--- src/rtl/uart_pkg.sv ---
// Shared UART definitions for the receiver and transmitter.
//   rx_state_t     : receiver FSM states
//   tx_state_t     : transmitter FSM states
//   UART_DATA_BITS : payload bits per frame (8N1)
package uart_pkg;

   localparam int UART_DATA_BITS = 8;

   typedef enum logic [2:0] {
      IDLE  = 3'd0,
      START = 3'd1,
      DATA  = 3'd2,
      STOP  = 3'd3,
      BREAK = 3'd4
   } rx_state_t;

   typedef enum logic [1:0] {
      TX_IDLE  = 2'd0,
      TX_START = 2'd1,
      TX_DATA  = 2'd2,
      TX_STOP  = 2'd3
   } tx_state_t;

endpackage

--- src/rtl/uart_rx_if.sv ---
// Receive-side UART bundle.
//   i_rx        : serial line into the receiver (idles high)
//   o_rx_data   : last good byte
//   o_rx_valid  : one-cycle strobe, o_rx_data new in that cycle
//   o_rx_busy   : frame in progress
//   o_frame_err : one-cycle strobe on a low stop bit
// slave  = receiver side, master = line driver / byte consumer.
interface uart_rx_if
   import uart_pkg::*;
();
   logic                      i_rx;
   logic [UART_DATA_BITS-1:0] o_rx_data;
   logic                      o_rx_valid;
   logic                      o_rx_busy;
   logic                      o_frame_err;

   modport slave (
      input  i_rx,
      output o_rx_data,
      output o_rx_valid,
      output o_rx_busy,
      output o_frame_err
   );

   modport master (
      output i_rx,
      input  o_rx_data,
      input  o_rx_valid,
      input  o_rx_busy,
      input  o_frame_err
   );
endinterface

--- src/rtl/uart_rx_baud_tick_gen.sv ---
// BaudTickGen: free-running oversampling tick source.
//   i_clk       : system clock
//   i_aresetn   : async active-low reset
//   o_baud_tick : one-cycle pulse at BAUD_RATE*OVERSAMPLING
// The divisor is rounded to the nearest integer; the residual error is
// absorbed by the receiver's mid-bit sampling margin.
module BaudTickGen #(
   parameter int CLK_FREQ     = 100000000,
   parameter int BAUD_RATE    = 115200,
   parameter int OVERSAMPLING = 16
) (
   input  logic i_clk,
   input  logic i_aresetn,
   output logic o_baud_tick
);

   localparam int TICK_RATE = BAUD_RATE * OVERSAMPLING;
   localparam int DIV       = (CLK_FREQ + TICK_RATE / 2) / TICK_RATE;
   localparam int CW        = (DIV > 1) ? $clog2(DIV) : 1;
   localparam logic [CW-1:0] C_RELOAD = CW'(DIV - 1);

   logic [CW-1:0] r_cnt;
   logic          w_tc;

   assign w_tc        = (r_cnt == '0);
   assign o_baud_tick = w_tc;

   always_ff @(posedge i_clk or negedge i_aresetn) begin
      if (!i_aresetn) begin
         r_cnt <= C_RELOAD;
      end else if (w_tc) begin
         r_cnt <= C_RELOAD;
      end else begin
         r_cnt <= r_cnt - 1'b1;
      end
   end

endmodule

--- src/rtl/uart_rx.sv ---
// uart_rx: 8N1 UART receiver with oversampled mid-bit sampling.
//   i_clk     : system clock
//   i_aresetn : async active-low reset
//   bus       : uart_rx_if.slave (i_rx in; data/valid/busy/frame_err out)
//
// state | meaning
// ------+-------------------------------------------------------------
// IDLE  | line high, watching every clock for a falling edge
// START | counting to mid start bit to confirm it is still low
// DATA  | sampling 8 data bits LSB-first, one per bit period
// STOP  | sampling stop bit; high -> byte out, low -> framing error
// BREAK | line held low after a framing error; wait for it to go high
module uart_rx
   import uart_pkg::*;
#(
   parameter int CLK_FREQ     = 100000000,
   parameter int BAUD_RATE    = 115200,
   parameter int OVERSAMPLING = 16
) (
   input  logic     i_clk,
   input  logic     i_aresetn,
   uart_rx_if.slave bus
);

   localparam int TW = $clog2(OVERSAMPLING);
   localparam logic [TW-1:0] C_HALF_M1  = TW'(OVERSAMPLING / 2 - 1);
   localparam logic [TW-1:0] C_FULL_M1  = TW'(OVERSAMPLING - 1);
   localparam logic [2:0]    C_LAST_BIT = 3'(UART_DATA_BITS - 1);

   logic                      w_tick;
   logic                      r_rx_meta;
   logic                      r_rx_s;
   rx_state_t                 r_state,    w_state_nxt;
   logic [TW-1:0]             r_tick_cnt, w_tick_nxt;
   logic [2:0]                r_bit_cnt,  w_bit_nxt;
   logic [UART_DATA_BITS-1:0] r_shift,    w_shift_nxt;
   logic [UART_DATA_BITS-1:0] r_data,     w_data_nxt;
   logic                      r_valid,    w_valid_nxt;
   logic                      r_err,      w_err_nxt;
   logic                      r_busy;

   BaudTickGen #(
      .CLK_FREQ     (CLK_FREQ),
      .BAUD_RATE    (BAUD_RATE),
      .OVERSAMPLING (OVERSAMPLING)
   ) u_baud (
      .i_clk       (i_clk),
      .i_aresetn   (i_aresetn),
      .o_baud_tick (w_tick)
   );

   // Synchronizer resets to the idle (high) level so reset never looks
   // like a start bit.
   always_ff @(posedge i_clk or negedge i_aresetn) begin
      if (!i_aresetn) begin
         r_rx_meta <= 1'b1;
         r_rx_s    <= 1'b1;
      end else begin
         r_rx_meta <= bus.i_rx;
         r_rx_s    <= r_rx_meta;
      end
   end

   always_comb begin
      w_state_nxt = r_state;
      w_tick_nxt  = r_tick_cnt;
      w_bit_nxt   = r_bit_cnt;
      w_shift_nxt = r_shift;
      w_data_nxt  = r_data;
      w_valid_nxt = 1'b0;
      w_err_nxt   = 1'b0;

      case (r_state)
         IDLE: begin
            if (!r_rx_s) begin
               w_state_nxt = START;
               w_tick_nxt  = '0;
            end
         end
         START: begin
            if (w_tick) begin
               if (r_tick_cnt == C_HALF_M1) begin
                  if (!r_rx_s) begin
                     w_state_nxt = DATA;
                     w_tick_nxt  = '0;
                     w_bit_nxt   = '0;
                  end else begin
                     w_state_nxt = IDLE;
                  end
               end else begin
                  w_tick_nxt = r_tick_cnt + 1'b1;
               end
            end
         end
         DATA: begin
            if (w_tick) begin
               if (r_tick_cnt == C_FULL_M1) begin
                  w_shift_nxt = {r_rx_s, r_shift[UART_DATA_BITS-1:1]};
                  w_tick_nxt  = '0;
                  if (r_bit_cnt == C_LAST_BIT) begin
                     w_bit_nxt   = '0;
                     w_state_nxt = STOP;
                  end else begin
                     w_bit_nxt = r_bit_cnt + 3'd1;
                  end
               end else begin
                  w_tick_nxt = r_tick_cnt + 1'b1;
               end
            end
         end
         STOP: begin
            if (w_tick) begin
               if (r_tick_cnt == C_FULL_M1) begin
                  w_tick_nxt = '0;
                  if (r_rx_s) begin
                     w_data_nxt  = r_shift;
                     w_valid_nxt = 1'b1;
                     w_state_nxt = IDLE;
                  end else begin
                     w_err_nxt   = 1'b1;
                     w_state_nxt = BREAK;
                  end
               end else begin
                  w_tick_nxt = r_tick_cnt + 1'b1;
               end
            end
         end
         BREAK: begin
            if (r_rx_s) begin
               w_state_nxt = IDLE;
            end
         end
         default: begin
            w_state_nxt = IDLE;
         end
      endcase
   end

   always_ff @(posedge i_clk or negedge i_aresetn) begin
      if (!i_aresetn) begin
         r_state    <= IDLE;
         r_tick_cnt <= '0;
         r_bit_cnt  <= '0;
         r_shift    <= '0;
         r_data     <= '0;
         r_valid    <= 1'b0;
         r_err      <= 1'b0;
         r_busy     <= 1'b0;
      end else begin
         r_state    <= w_state_nxt;
         r_tick_cnt <= w_tick_nxt;
         r_bit_cnt  <= w_bit_nxt;
         r_shift    <= w_shift_nxt;
         r_data     <= w_data_nxt;
         r_valid    <= w_valid_nxt;
         r_err      <= w_err_nxt;
         // Busy follows the current state, so it lags state entry by a clock.
         r_busy     <= (r_state == START) || (r_state == DATA) || (r_state == STOP);
      end
   end

   assign bus.o_rx_data   = r_data;
   assign bus.o_rx_valid  = r_valid;
   assign bus.o_rx_busy   = r_busy;
   assign bus.o_frame_err = r_err;

endmodule

--- src/flat_wrapper.sv ---
// flat-port wrapper written by rule: the top's interface ports become plain ports
module uart_rx_flat import uart_pkg::*;
#(
   parameter int CLK_FREQ     = 100000000,
   parameter int BAUD_RATE    = 115200,
   parameter int OVERSAMPLING = 16
)
  (i_clk, i_aresetn, bus_i_rx, bus_o_rx_data, bus_o_rx_valid, bus_o_rx_busy, bus_o_frame_err);
  uart_rx_if bus_i ();
  input  logic i_clk;
  input  logic i_aresetn;
  input wire logic [$bits(bus_i.i_rx)-1:0] bus_i_rx;
  output wire logic [$bits(bus_i.o_rx_data)-1:0] bus_o_rx_data;
  output wire logic [$bits(bus_i.o_rx_valid)-1:0] bus_o_rx_valid;
  output wire logic [$bits(bus_i.o_rx_busy)-1:0] bus_o_rx_busy;
  output wire logic [$bits(bus_i.o_frame_err)-1:0] bus_o_frame_err;
  assign bus_i.i_rx = bus_i_rx;
  assign bus_o_rx_data = bus_i.o_rx_data;
  assign bus_o_rx_valid = bus_i.o_rx_valid;
  assign bus_o_rx_busy = bus_i.o_rx_busy;
  assign bus_o_frame_err = bus_i.o_frame_err;
  uart_rx #(.CLK_FREQ(CLK_FREQ), .BAUD_RATE(BAUD_RATE), .OVERSAMPLING(OVERSAMPLING)) u_core (.i_clk(i_clk), .i_aresetn(i_aresetn), .bus(bus_i));
endmodule
--- config.mk ---
export PLATFORM = asap7
export DESIGN_NAME = uart_rx_flat
export DESIGN_NICKNAME = d
export VERILOG_FILES = /design/src/rtl/uart_pkg.sv /design/src/rtl/uart_rx_if.sv /design/src/rtl/uart_rx_baud_tick_gen.sv /design/src/rtl/uart_rx.sv /design/src/flat_wrapper.sv
export SDC_FILE = /design/constraint.sdc
export NUM_CORES = 1
export LEC_CHECK = 0
export BUFFER_PORTS_ARGS = -buffer_cell BUFx4_ASAP7_75t_R
export CORE_UTILIZATION = 52
export CORNER = BC
export CTS_CLUSTER_DIAMETER = 50
export CTS_CLUSTER_SIZE = 28
export DETAILED_ROUTE_END_ITERATION = 12
export HOLD_SLACK_MARGIN = 10.0
export PLACE_DENSITY = 0.72
export SYNTH_ARGS = -nofsm -noshare
export SYNTH_HDL_FRONTEND = slang
export SYNTH_SLANG_ARGS = --single-unit
--- constraint.sdc ---
# times in ps, capacitances in fF
create_clock -name i_clk -period 570 [get_ports i_clk]
set_input_delay 28.5 -clock i_clk [delete_from_list [all_inputs] [get_ports i_clk]]
set_output_delay 28.5 -clock i_clk [all_outputs]
set_load 0.5 [all_outputs]
Yosys cells after proc, flatten, opt, wreduce, memory -nomap -nowiden

Cells that the tools add are included.

Add/sub/neg operators: 3
Equal/unequal tests: 18
Mux-type cells: 34
Reduce and logical (&&, ||, !) cells: 12

Operators with widths:

| kind                | number |
|---|---|
| $mux 3              | 16 |
| $mux 4              | 5 |
| $pmux 3 s5          | 1 |
| $ne 2x1->1 const B  | 6 |
| $pmux 4 s3          | 1 |
| $ne 2x2->1 const B  | 5 |
| $reduce_and 9->1    | 1 |
| $mux 1              | 8 |
| $eq 3x2->1 const B  | 2 |
| $eq 3x3->1 const B  | 2 |
| $logic_not 6->1     | 1 |
| $mux 6              | 1 |
| $pmux 3 s2          | 1 |
| $reduce_and 3->1    | 2 |
| $reduce_and 6->1    | 1 |
| $sub 6x1->6 const B | 1 |
| $add 4x1->4 const B | 1 |
| $eq 4x3->1 const B  | 1 |
| $eq 4x4->1 const B  | 1 |
| $reduce_and 4->1    | 1 |
| $add 3x1->3 const B | 1 |
| $eq 3x1->1 const B  | 1 |
| $logic_not 3->1     | 1 |
| $reduce_bool 3->1   | 1 |
| 4 further kinds     | 5 |

Bits in registers: 37
Input port bits: 3
Output and inout port bits: 11
Word-level logic and storage cells: 78

Logic depth before layout (Yosys ltp)

Gate-level depths: netlist (run 1).

Word-level depth: 5
Depth in mapped cells: 7
Depth with buffers taken out: 5

Hierarchy

A second synthesis (run 1) with hierarchy kept.

Cell total of the unflattened synthesis: 182
Area total of the unflattened synthesis: 27.760 sq um

Modules (own cells, without submodules):

| module      | instances | cells each | area an instance (sq um) | sequential area each (sq um) |
|---|---|---|---|---|
| uart_rx     | 1         | 160        | 23.488                   | 11.751 |
| BaudTickGen | 1         | 22         | 4.272                    | 2.274 |

Least setup slack after synthesis (run 1)

Ideal clock, no wire load.

Kind: reg-to-reg
From: register u_core.u_baud.r_cnt[0]
To: register u_core.r_data[1], in the netlist u_core.bus.o_rx_data[1]
Setup time: 14.6 ps
Arrival: 185.3 ps
Required time: 555.4 ps
Path slack: 370.1 ps
Cell stages (with the launch flop): 6
Path buffers: 1
Clock period less this slack: 199.9 ps
Cells stage by stage: DFFASRHQNx1 -> AND4x2 -> AND4x1 -> AND5x2 -> BUFx6f -> OA21x2

Cells in the longest elaborated chain, start to end: 2

Ends and longest elaborated chain:

| what                              | RTL line                    | source |
|---|---|---|
| start: declaration                | uart_rx_baud_tick_gen.sv:22 | `logic [CW-1:0] r_cnt;` |
| start signal: assignment          | uart_rx_baud_tick_gen.sv:34 | `r_cnt <= r_cnt - 1'b1;` |
| $logic_not 6->1                   | uart_rx_baud_tick_gen.sv:25 | `assign w_tc = (r_cnt == '0);` |
| $reduce_and 4->1 (no source line) | -                           |  |
| end signal: assignment            | uart_rx.sv:154              | `r_data <= w_data_nxt;` |
| end: declaration                  | uart_rx.sv:37               | `logic [UART_DATA_BITS-1:0] r_data, w_data_nxt;` |

No other way between the ends.
A chain may end at the register's enable or synchronous reset.

Worst setup path after layout (run 1)

From: register u_core.r_tick_cnt[0]
To: register u_core.r_data[1], in the netlist u_core.bus.o_rx_data[1]

Cells in the longest elaborated chain, start to end: 2

Ends and longest elaborated chain:

| what                              | RTL line       | source |
|---|---|---|
| start: declaration                | uart_rx.sv:34  | `logic [TW-1:0] r_tick_cnt, w_tick_nxt;` |
| start signal: assignment          | uart_rx.sv:151 | `r_tick_cnt <= w_tick_nxt;` |
| $eq 4x4->1                        | uart_rx.sv:113 | `if (r_tick_cnt == C_FULL_M1) begin` |
| $reduce_and 4->1 (no source line) | -              |  |

No other way between the ends.

==> impl_metrics.yaml, run 1 <==
route:
  drtAntennaViolNets: 0
  m3_length_um: 218
  wl_per_cell_um: 1.496
  routed_via_density: 6.245
  drc: 0
  wl_m2_um: 161
  finalWirelength_um: 422
  drtIter0Drc: 21
  vias: 1761
  first_pass_iters: 3
  dr_wl_m4_um: 34
worst_setup_path:
  critical_path_class: "reg -> reg"
  crit_path_start_kind: "register"
  cp.arrival_ps: 268
  crit_family: "simple AND/OR/NAND/NOR gates"
  crit_buf_inv: 0
  critPathMaxStageDelay_ps: 68
  cp.required_ps: 597
  endpoint_kind: "register"
  crit_path_top_delay_cell: "DFFASRHQNx1"
  path_max_fanout: 16
  path_cells: "NOR3x2, AND4x1, AND5x2, NAND2x1, OA21x2"
global_route:
  track_usage: 0.06300
  grt_pass1_vias: 1585
  gr-total-overflow: 0
  grt_pass1_wl_um: 703
  grt_max_degree: 38
sta:
  layout_setup_ws_ps: 329.0
  grt_setup_unrepaired: "no"
  setup_tns_ps: 0
  slew_headroom: 0.7495
  period_minus_slack_ps: 241.0
  fin_worst_skew_ps: 3.862
  finalCritPeriodShare: 0.4229
  hold_viol_final: 0
  setup_viol: 0
  timing.fmax_mhz: 4149
  worst_pin_slew_ps: 80.16
  finalMaxSlewViolations: 0
yosys:
  syn_area_per_cell_um2: 0.1557
  synth_seq_cells: 37
  yosys.cell_types.count: 32
  yosysSeqAreaShare: 0.5117
  ys_warn_count: 1
  synthesis.instances: 176
  synth_flop_cell: "DFFASRHQNx1"
  async_reset_ff_frac: 1.000
  synth_area_um2: 27.41
power:
  cellPowerDensity_nw_per_um2: 4100
  p_leak_nw: 16.05
  power_w: 0.0001331
  ir_drop_mv: 1.584
cts:
  cts.root.buffer_cell: "BUFx2"
  cts_tree: "built"
  cts.clk_slew.worst_paths_ps: 25
  cts_buffer_depth: 2
  clock_sinks: 37
  cts_setup_buffers: 0
  clk_latency_ps: 39
  htreeDepth: 2
  cts_buffers: 5
placed_design:
  dpl.hpwl_um: 313.7
  place_congestion: 0.5613
  portBuffers: 13
  placedCellCount: 270
  pre_cts_slack_ps: 333.1
final_layout:
  area_growth_pct: 18.41
  final_cells: 282
  antenna_cells: 0
  fin_nets: 232
  post-route-util: 0.6437
  layout-drive-gt1-share: 0.2696
  fillers: 273
floorplanning:
  die_area_um2: 85.75
  initial_core_util: 0.5437
  fp.dieH_um: 9.260
  chipWidth_um: 9.260
  core-area_um2: 50.42
  num_rows: 26
  num_io_pins: 14
hold_path:
  hold_class: "in -> reg"
flow_run:
  cap_violations: 0
outcome:
  status: "complete, no violations"
-- worst min-delay path: stages --
cell	delay (ps)
BUFx2	10
BUFx4	17
BUFx2	13
-- placed cells by master, fill, tap and decap left out --
cell type and instances:
AND4x1 6, AND3x1 9, TIEHIx1 37, DFFASRHQNx1 37, OR5x1 1, NOR3x2 1
BUFx2 9, AO21x1 4, AND5x1 2, XNOR2x2 5, NAND2x2 1, AOI21x1 10
BUFx4 13, OR4x1 2, NOR2x1 4, OA31x2 1, OA22x2 1, AND5x2 1
AO221x1 1, AND2x2 8, INVx4 1, OR3x1 7, NAND3x1 1, OAI21x1 4
OR2x2 1, OAI22x1 1, OA21x2 15, AO32x1 3, OA211x2 2, INVx1 22
NAND2x1 16, AND4x2 1, AO22x1 1, BUFx12 2
-- cell usage after synthesis, types with 2 or more instances --
| cell | count | area (um2) |
|---|---|---|
| OR4x1 | 2 | 0.2041 |
| AO21x1 | 4 | 0.3499 |
| NAND2x1 | 16 | 1.400 |
| XNOR2x2 | 5 | 0.8019 |
| AO32x1 | 3 | 0.3499 |
| OR3x1 | 7 | 0.6124 |
| AND5x1 | 2 | 0.2333 |
| AND4x1 | 6 | 0.6124 |
| OA21x2 | 15 | 1.531 |
| BUFx2 | 6 | 0.4374 |
| OAI21x1 | 4 | 0.4666 |
| NOR2x1 | 4 | 0.3499 |
| OA211x2 | 2 | 0.2333 |
| AOI21x1 | 10 | 1.166 |
| AND3x1 | 9 | 0.7873 |
| DFFASRHQNx1 | 37 | 14.03 |
| AND2x2 | 8 | 0.6998 |
| INVx1 | 22 | 0.9623 |
-- cells by family after synthesis --
logic type / after synthesis / share of synthesized area
AOI/OAI and AO/OA: 43 / 0.1782
xor gates and xnor gates: 5 / 0.02926
buffers and inverters: 29 / 0.05638
DFF: 37 / 0.5117
other: 1 / 0.001596
and+or+nand+nor: 61 / 0.2229
-- what timing repair did --
action / 4_1_cts / 5_1_grt
hold buffers: 3 / 1
hold endpoints to repair: 34 / 2
gates resized for setup: 0 / 0
-- report_power, final --
| group | internal [W] | total [W] | leakage [nW] | switching (W) |
|---|---|---|---|---|
| Combinational | 0.00000148 | 0.00000621 | 11.5 | 0.00000472 |
| Clock | 0.0000366 | 0.0000694 | 0.739 | 0.0000328 |
| Sequential | 0.0000571 | 0.0000574 | 3.84 | 0.000000366 |
| Total | 0.0000952 | 0.000133 | 16.1 | 0.0000379 |
-- metrics by stage --
step	instance area [um2]	hold slack [ps]
floorplan	28.99	2.708
global placement	31.24	31.13
detailed placement	31.24	31.16
CTS	32.38	11.46
global route	32.46	13.08
finish	32.46	15.19
-- final timing paths --
check / slack, ps / cells after the start / start / endpoint
max in group asynchronous: 504 / 3 / i_aresetn / u_core.r_rx_s$_DFF_PN1_
max reg2reg: 329 / 5 / u_core.r_tick_cnt[0]$_DFFE_PN0P_ / u_core.bus.o_rx_data[1]$_DFFE_PN0P_
min in group asynchronous: 22 / 3 / i_aresetn / u_core.bus.o_rx_data[7]$_DFFE_PN0P_
min reg2reg: 31 / 1 / u_core.r_rx_meta$_DFF_PN1_ / u_core.r_rx_s$_DFF_PN1_
min: 15 / 3 / bus_i_rx / u_core.r_rx_meta$_DFF_PN1_
max: 329 / 5 / u_core.r_tick_cnt[0]$_DFFE_PN0P_ / u_core.bus.o_rx_data[1]$_DFFE_PN0P_
-- area by class of cell --
type	count	area, um2	area share
clock buffers	7	0.8311	0.02561
multi-input cells	109	11.80	0.3634
inverters	22	0.9623	0.02965
well taps	52	1.516	0.04672
flip-flops and latches	37	14.03	0.4322
repair buffers	17	1.618	0.04987
clock inverters	1	0.08748	0.002695
tie cells	37	1.618	0.04987
-- sequential cells by signal, summed over array words and instances (netlist names) --
register                count
u_core.r_rx_meta            1
u_core.r_bit_cnt            3
u_core.bus.o_rx_busy        1
u_core.bus.o_rx_valid       1
u_core.r_tick_cnt           4
u_core.u_baud.r_cnt         6
u_core.bus.o_rx_data        8
u_core.r_rx_s               1
u_core.r_state              3
u_core.r_shift              8
u_core.bus.o_frame_err      1
-- per-layer routing --
layer | GRT usage | part of all wire | vias up
M4 | 0.02077 | 0.081 | 12
M1 | - | - | 670
M5 | 0.01578 | 0.017 | 0
M2 | 0.1411 | 0.38 | 986
M3 | 0.1295 | 0.52 | 93
M6 | 0 | 0 | 0
M7 | 0 | 0 | -
(Power assumes the default switching activity.)
==> run 2, diff against run 1 <==
Settings changed: PLACE_DENSITY 0.72 to 0.75.
Clock period 570 ps to 220 ps, I/O delays scaled along.
==> impl_metrics.yaml, run 2 (synthesis results as in run 1) <==
outcome:
  status: "complete, no violations"
cts:
  clock_sinks: 37
  htreeDepth: 2
  cts_tree: "built"
  clk_latency_ps: 38
  cts_buffers: 5
  cts.root.buffer_cell: "BUFx2"
  cts_buffer_depth: 2
  cts.clk_slew.worst_paths_ps: 25
worst_setup_path:
  critical_path_class: "reg -> reg"
  r2r_setup_slack_ps: 20
  cp.required_ps: 246
  path_max_fanout: 16
  cp.arrival_ps: 226
  reg2reg_to: "u_core.bus.o_rx_data[3]$_DFFE_PN0P_"
  endpoint_kind: "register"
  crit_path_start_kind: "register"
  reg2regPathDepth: 4
  reg2reg_from: "u_core.r_tick_cnt[2]$_DFFE_PN0P_"
sta:
  finalCritPeriodShare: 0.9107
  setup_tns_ps: 0
  layout_setup_ws_ps: 19.64
  timing.fmax_mhz: 4991
  fin_worst_skew_ps: 3.237
  slew_headroom: 0.5770
  setup_viol: 0
  hold_slack_ps: 13.32
  hold_viol_final: 0
  grt_setup_unrepaired: "no"
  worst_pin_slew_ps: 135.4
  period_minus_slack_ps: 200.4
  finalMaxSlewViolations: 0
route:
  first_pass_iters: 2
  drc: 0
  wl_per_cell_um: 1.515
  drtIter0Drc: 78
  drtAntennaViolNets: 0
  routed_via_density: 6.305
  finalWirelength_um: 447
  vias: 1860
global_route:
  use_m4: 0.02125
  grt_use_m3: 0.1423
  grt_pass1_wl_um: 760
  top_usage_layer: "M2"
  grt_pass1_vias: 1725
  gr-total-overflow: 0
  track_usage: 0.06734
  grt_max_degree: 38
  gr-usage-m2: 0.1480
final_layout:
  area_growth_pct: 21.60
  post-route-util: 0.6611
  layout_common_cells: "DFFASRHQNx1, TIEHIx1, INVx1"
  fin_nets: 245
  layout-drive-gt1-share: 0.3086
  fin_area_um2: 33.33
  antenna_cells: 0
floorplanning:
  core-area_um2: 50.42
  num_io_pins: 14
  num_rows: 26
  initial_core_util: 0.5437
  chipWidth_um: 9.260
  die_area_um2: 85.75
  fp.dieH_um: 9.260
power:
  ir_drop_mv: 2.709
  p_leak_nw: 17.29
  cellPowerDensity_nw_per_um2: 9232
hold_path:
  hold_class: "in -> async"
placed_design:
  place_congestion: 0.5576
  dpl.hpwl_um: 331.6
  dpl-instance-area_um2: 32.21
  portBuffers: 13
  pre_cts_slack_ps: 24.96
flow_run:
  cap_violations: 0
[run 2: cell types whose count changed in the layout (fill, tap and decap cells not counted)]
cell    before  now
BUFx8        0    1
INVx3        0    1
BUFx12       2    0
INVx4        1    0
BUFx2        9   12
BUFx3        0   11
[run 2: metrics by stage]
step                 power, W  std cells
CTS                 0.0003099        295
floorplan           0.0001615        212
finish              0.0003077        295
global placement    0.0001685        281
detailed placement  0.0001687        281
global route        0.0003164        295
[run 2: how the worst max path moves through the flow]
stage                                                start                             endpoint  slack (ps)  cells past startpoint
after floorplan           u_core.u_baud.r_cnt[0]$_DFF_PN1_  u_core.bus.o_rx_data[1]$_DFFE_PN0P_          20                      5
after global placement    u_core.r_tick_cnt[2]$_DFFE_PN0P_  u_core.bus.o_rx_data[6]$_DFFE_PN0P_          28                      4
after detailed placement  u_core.r_tick_cnt[2]$_DFFE_PN0P_  u_core.bus.o_rx_data[6]$_DFFE_PN0P_          25                      4
after CTS                 u_core.r_tick_cnt[2]$_DFFE_PN0P_  u_core.bus.o_rx_data[3]$_DFFE_PN0P_          21                      4
after global routing      u_core.r_tick_cnt[2]$_DFFE_PN0P_  u_core.bus.o_rx_data[5]$_DFFE_PN0P_          16                      4
final                     u_core.r_tick_cnt[2]$_DFFE_PN0P_  u_core.bus.o_rx_data[3]$_DFFE_PN0P_          20                      4
[run 2: cell type report]
type	instances	area [um2]
fill	263	17.09
sequential	37	14.03
multi-input combinational	109	11.80
timing repair buffer	30	2.726
tie	37	1.618
tap	52	1.516
inverter	22	0.9623
clock buffer	7	0.6124
clock inverter	1	0.07290
[run 2: critical path: stages, from the launching register on]
cell and delay, ps:
DFFASRHQNx1 62, NOR3x2 20, AND4x1 28, AND5x2 51, OA21x2 24
[run 2: what timing repair did]
action	CTS	global route
setup buffers	0	0
resized for setup	0	0
hold buffers	6	0
endpoints found under the hold margin	38	0
[run 2: where the power goes]
| group | switching, W | internal (W) |
|---|---|---|
| Combinational | 0.0000132 | 0.00000484 |
| Clock | 0.0000822 | 0.0000593 |
| Sequential | 0.000000303 | 0.000148 |
| Total | 0.0000957 | 0.000212 |
[run 2: per-layer routing]
metal / routed length (um) / part of all wire
M6: 0 / 0
M3: 232 / 0.52
M5: 7 / 0.016
M7: 0 / 0
M2: 164 / 0.37
M4: 42 / 0.094
==> run 3, diff against run 2 <==
Clock period 220 ps to 169 ps, I/O delays scaled along.
==> impl_metrics.yaml, run 3 (synthesis results as in run 1) <==
sta:
  worst_pin_slew_ps: 144.4
  finalMaxSlewViolations: 0
  setup_tns_ps: -79.72
  finalCritPeriodShare: 1.047
  period_minus_slack_ps: 176.9
  grt_setup_unrepaired: "yes"
  fin_worst_skew_ps: 3.401
  hold_viol_final: 0
  layout_setup_ws_ps: -7.936
  timing.fmax_mhz: 5652
  slew_headroom: 0.5486
  hold_slack_ps: 17.36
  setup_viol: 20
final_layout:
  area_growth_pct: 33.30
  layout-drive-gt1-share: 0.4015
  fin_area_um2: 36.54
  post-route-util: 0.7247
  antenna_cells: 0
  fillers: 250
  fin_nets: 271
  layout_common_cells: "DFFASRHQNx1, TIEHIx1, BUFx3"
cts:
  htreeDepth: 2
  clk_latency_ps: 39
  cts_buffers: 5
  cts.root.buffer_cell: "BUFx2"
  cts_tree: "built"
  cts_buffer_depth: 2
  clock_sinks: 37
  cts.clk_slew.worst_paths_ps: 26
floorplanning:
  core-area_um2: 50.42
  fp.dieH_um: 9.260
  num_io_pins: 14
  num_rows: 26
  die_area_um2: 85.75
  chipWidth_um: 9.260
  initial_core_util: 0.5437
power:
  p_leak_nw: 22.35
  ir_drop_mv: 2.781
  cellPowerDensity_nw_per_um2: 12060
placed_design:
  dpl.hpwl_um: 354.2
  place_congestion: 0.5462
  dpl-instance-area_um2: 34.32
  portBuffers: 13
outcome:
  status: "finished, violations left"
  violations: "negative setup slack"
worst_setup_path:
  cp.arrival_ps: 203
  critical_path_class: "reg -> reg"
  path_max_fanout: 6
  cp.required_ps: 196
  crit_path_start_kind: "register"
  endpoint_kind: "register"
route:
  drtIter0Drc: 29
  wl_per_cell_um: 1.452
  finalWirelength_um: 466
  vias: 1950
  drc: 0
  routed_via_density: 6.075
  drtAntennaViolNets: 0
  first_pass_iters: 4
hold_path:
  hold_class: "in -> async"
global_route:
  gr-total-overflow: 0
  grt_pass1_wl_um: 795
  track_usage: 0.07060
  grt_pass1_vias: 1835
  grt_max_degree: 38
flow_run:
  cap_violations: 0
==> run 3: cell types whose count changed in the layout (fill, tap and decap cells not counted), moves of 2 or more <==
cell / previous run / this run
INVx2: 0 / 3
BUFx3: 11 / 29
NAND2x1: 16 / 14
INVx1: 22 / 19
AND2x2: 8 / 6
AND2x4: 0 / 2
NAND2x2: 1 / 3
BUFx6f: 0 / 7
==> run 3: worst max-delay path, cell delays in order (launching register included) <==
cell,delay [ps]
DFFASRHQNx1,46
AND4x2,28
AND4x1,28
AND5x2,30
BUFx6f,17
OA21x2,15
==> run 3: metal layers <==
metal	up-vias	track usage	routed length (um)
M1	748	-	-
M4	15	0.01605	38
M6	0	0	0
M3	117	0.1488	249
M7	-	0	0
M5	0	0.02268	9
M2	1070	0.1559	168
==> run 3: stage by stage <==
stage | power [W] | std cells | setup slack [ps]
final | 0.0004405 | 321 | -7.936
after global routing | 0.0004535 | 321 | -10.91
after CTS | 0.0004437 | 320 | -7.875
after detailed placement | 0.0002195 | 301 | -10.93
after global placement | 0.0002195 | 301 | -7.241
after floorplan | 0.0002103 | 212 | -26.39
==> run 3: layout make-up <==
type	count	area [um2]	share of cell area
Inverter	22	1.006	0.02753
Timing Repair Buffer	56	5.395	0.1476
Sequential cell	37	14.03	0.3839
Multi-Input combinational cell	109	12.10	0.3312
Clock inverter	1	0.1021	0.002793
Tap cell	52	1.516	0.04150
Clock buffer	7	0.7727	0.02115
Tie cell	37	1.618	0.04429
==> run 3: path summary, 6_finish.rpt <==
kind,from,endpoint,slack [ps],depth (start not counted)
min in group i_clk,bus_i_rx,u_core.r_rx_meta$_DFF_PN1_,20,5
setup reg to reg,u_core.u_baud.r_cnt[1]$_DFF_PN0_,u_core.bus.o_rx_data[1]$_DFFE_PN0P_,-8,5
max in group asynchronous,i_aresetn,u_core.u_baud.r_cnt[0]$_DFF_PN1_,86,4
hold / removal,i_aresetn,u_core.r_bit_cnt[2]$_DFFE_PN0P_,17,4
hold reg to reg,u_core.r_rx_meta$_DFF_PN1_,u_core.r_rx_s$_DFF_PN1_,32,1
setup / recovery,u_core.u_baud.r_cnt[1]$_DFF_PN0_,u_core.bus.o_rx_data[1]$_DFFE_PN0P_,-8,5
==> run 3: report_power, final <==
part | leakage [nW] | switching, W | internal [W] | total (W)
combinational | 17.8 | 0.0000172 | 0.00000668 | 0.0000239
sequential | 3.84 | 0.000000399 | 0.000193 | 0.000193
clock | 0.680 | 0.000112 | 0.000111 | 0.000224
total | 22.4 | 0.000130 | 0.000311 | 0.000440
==> run 3: timing repair <==
item                                   CTS  global route
hold buffers                             6             1
pin swaps                                9             2
endpoints found under the hold margin   38             1
setup endpoints to repair               27            28
gates cloned                             1             0
resized for setup                       10             2
setup buffers                            4             0
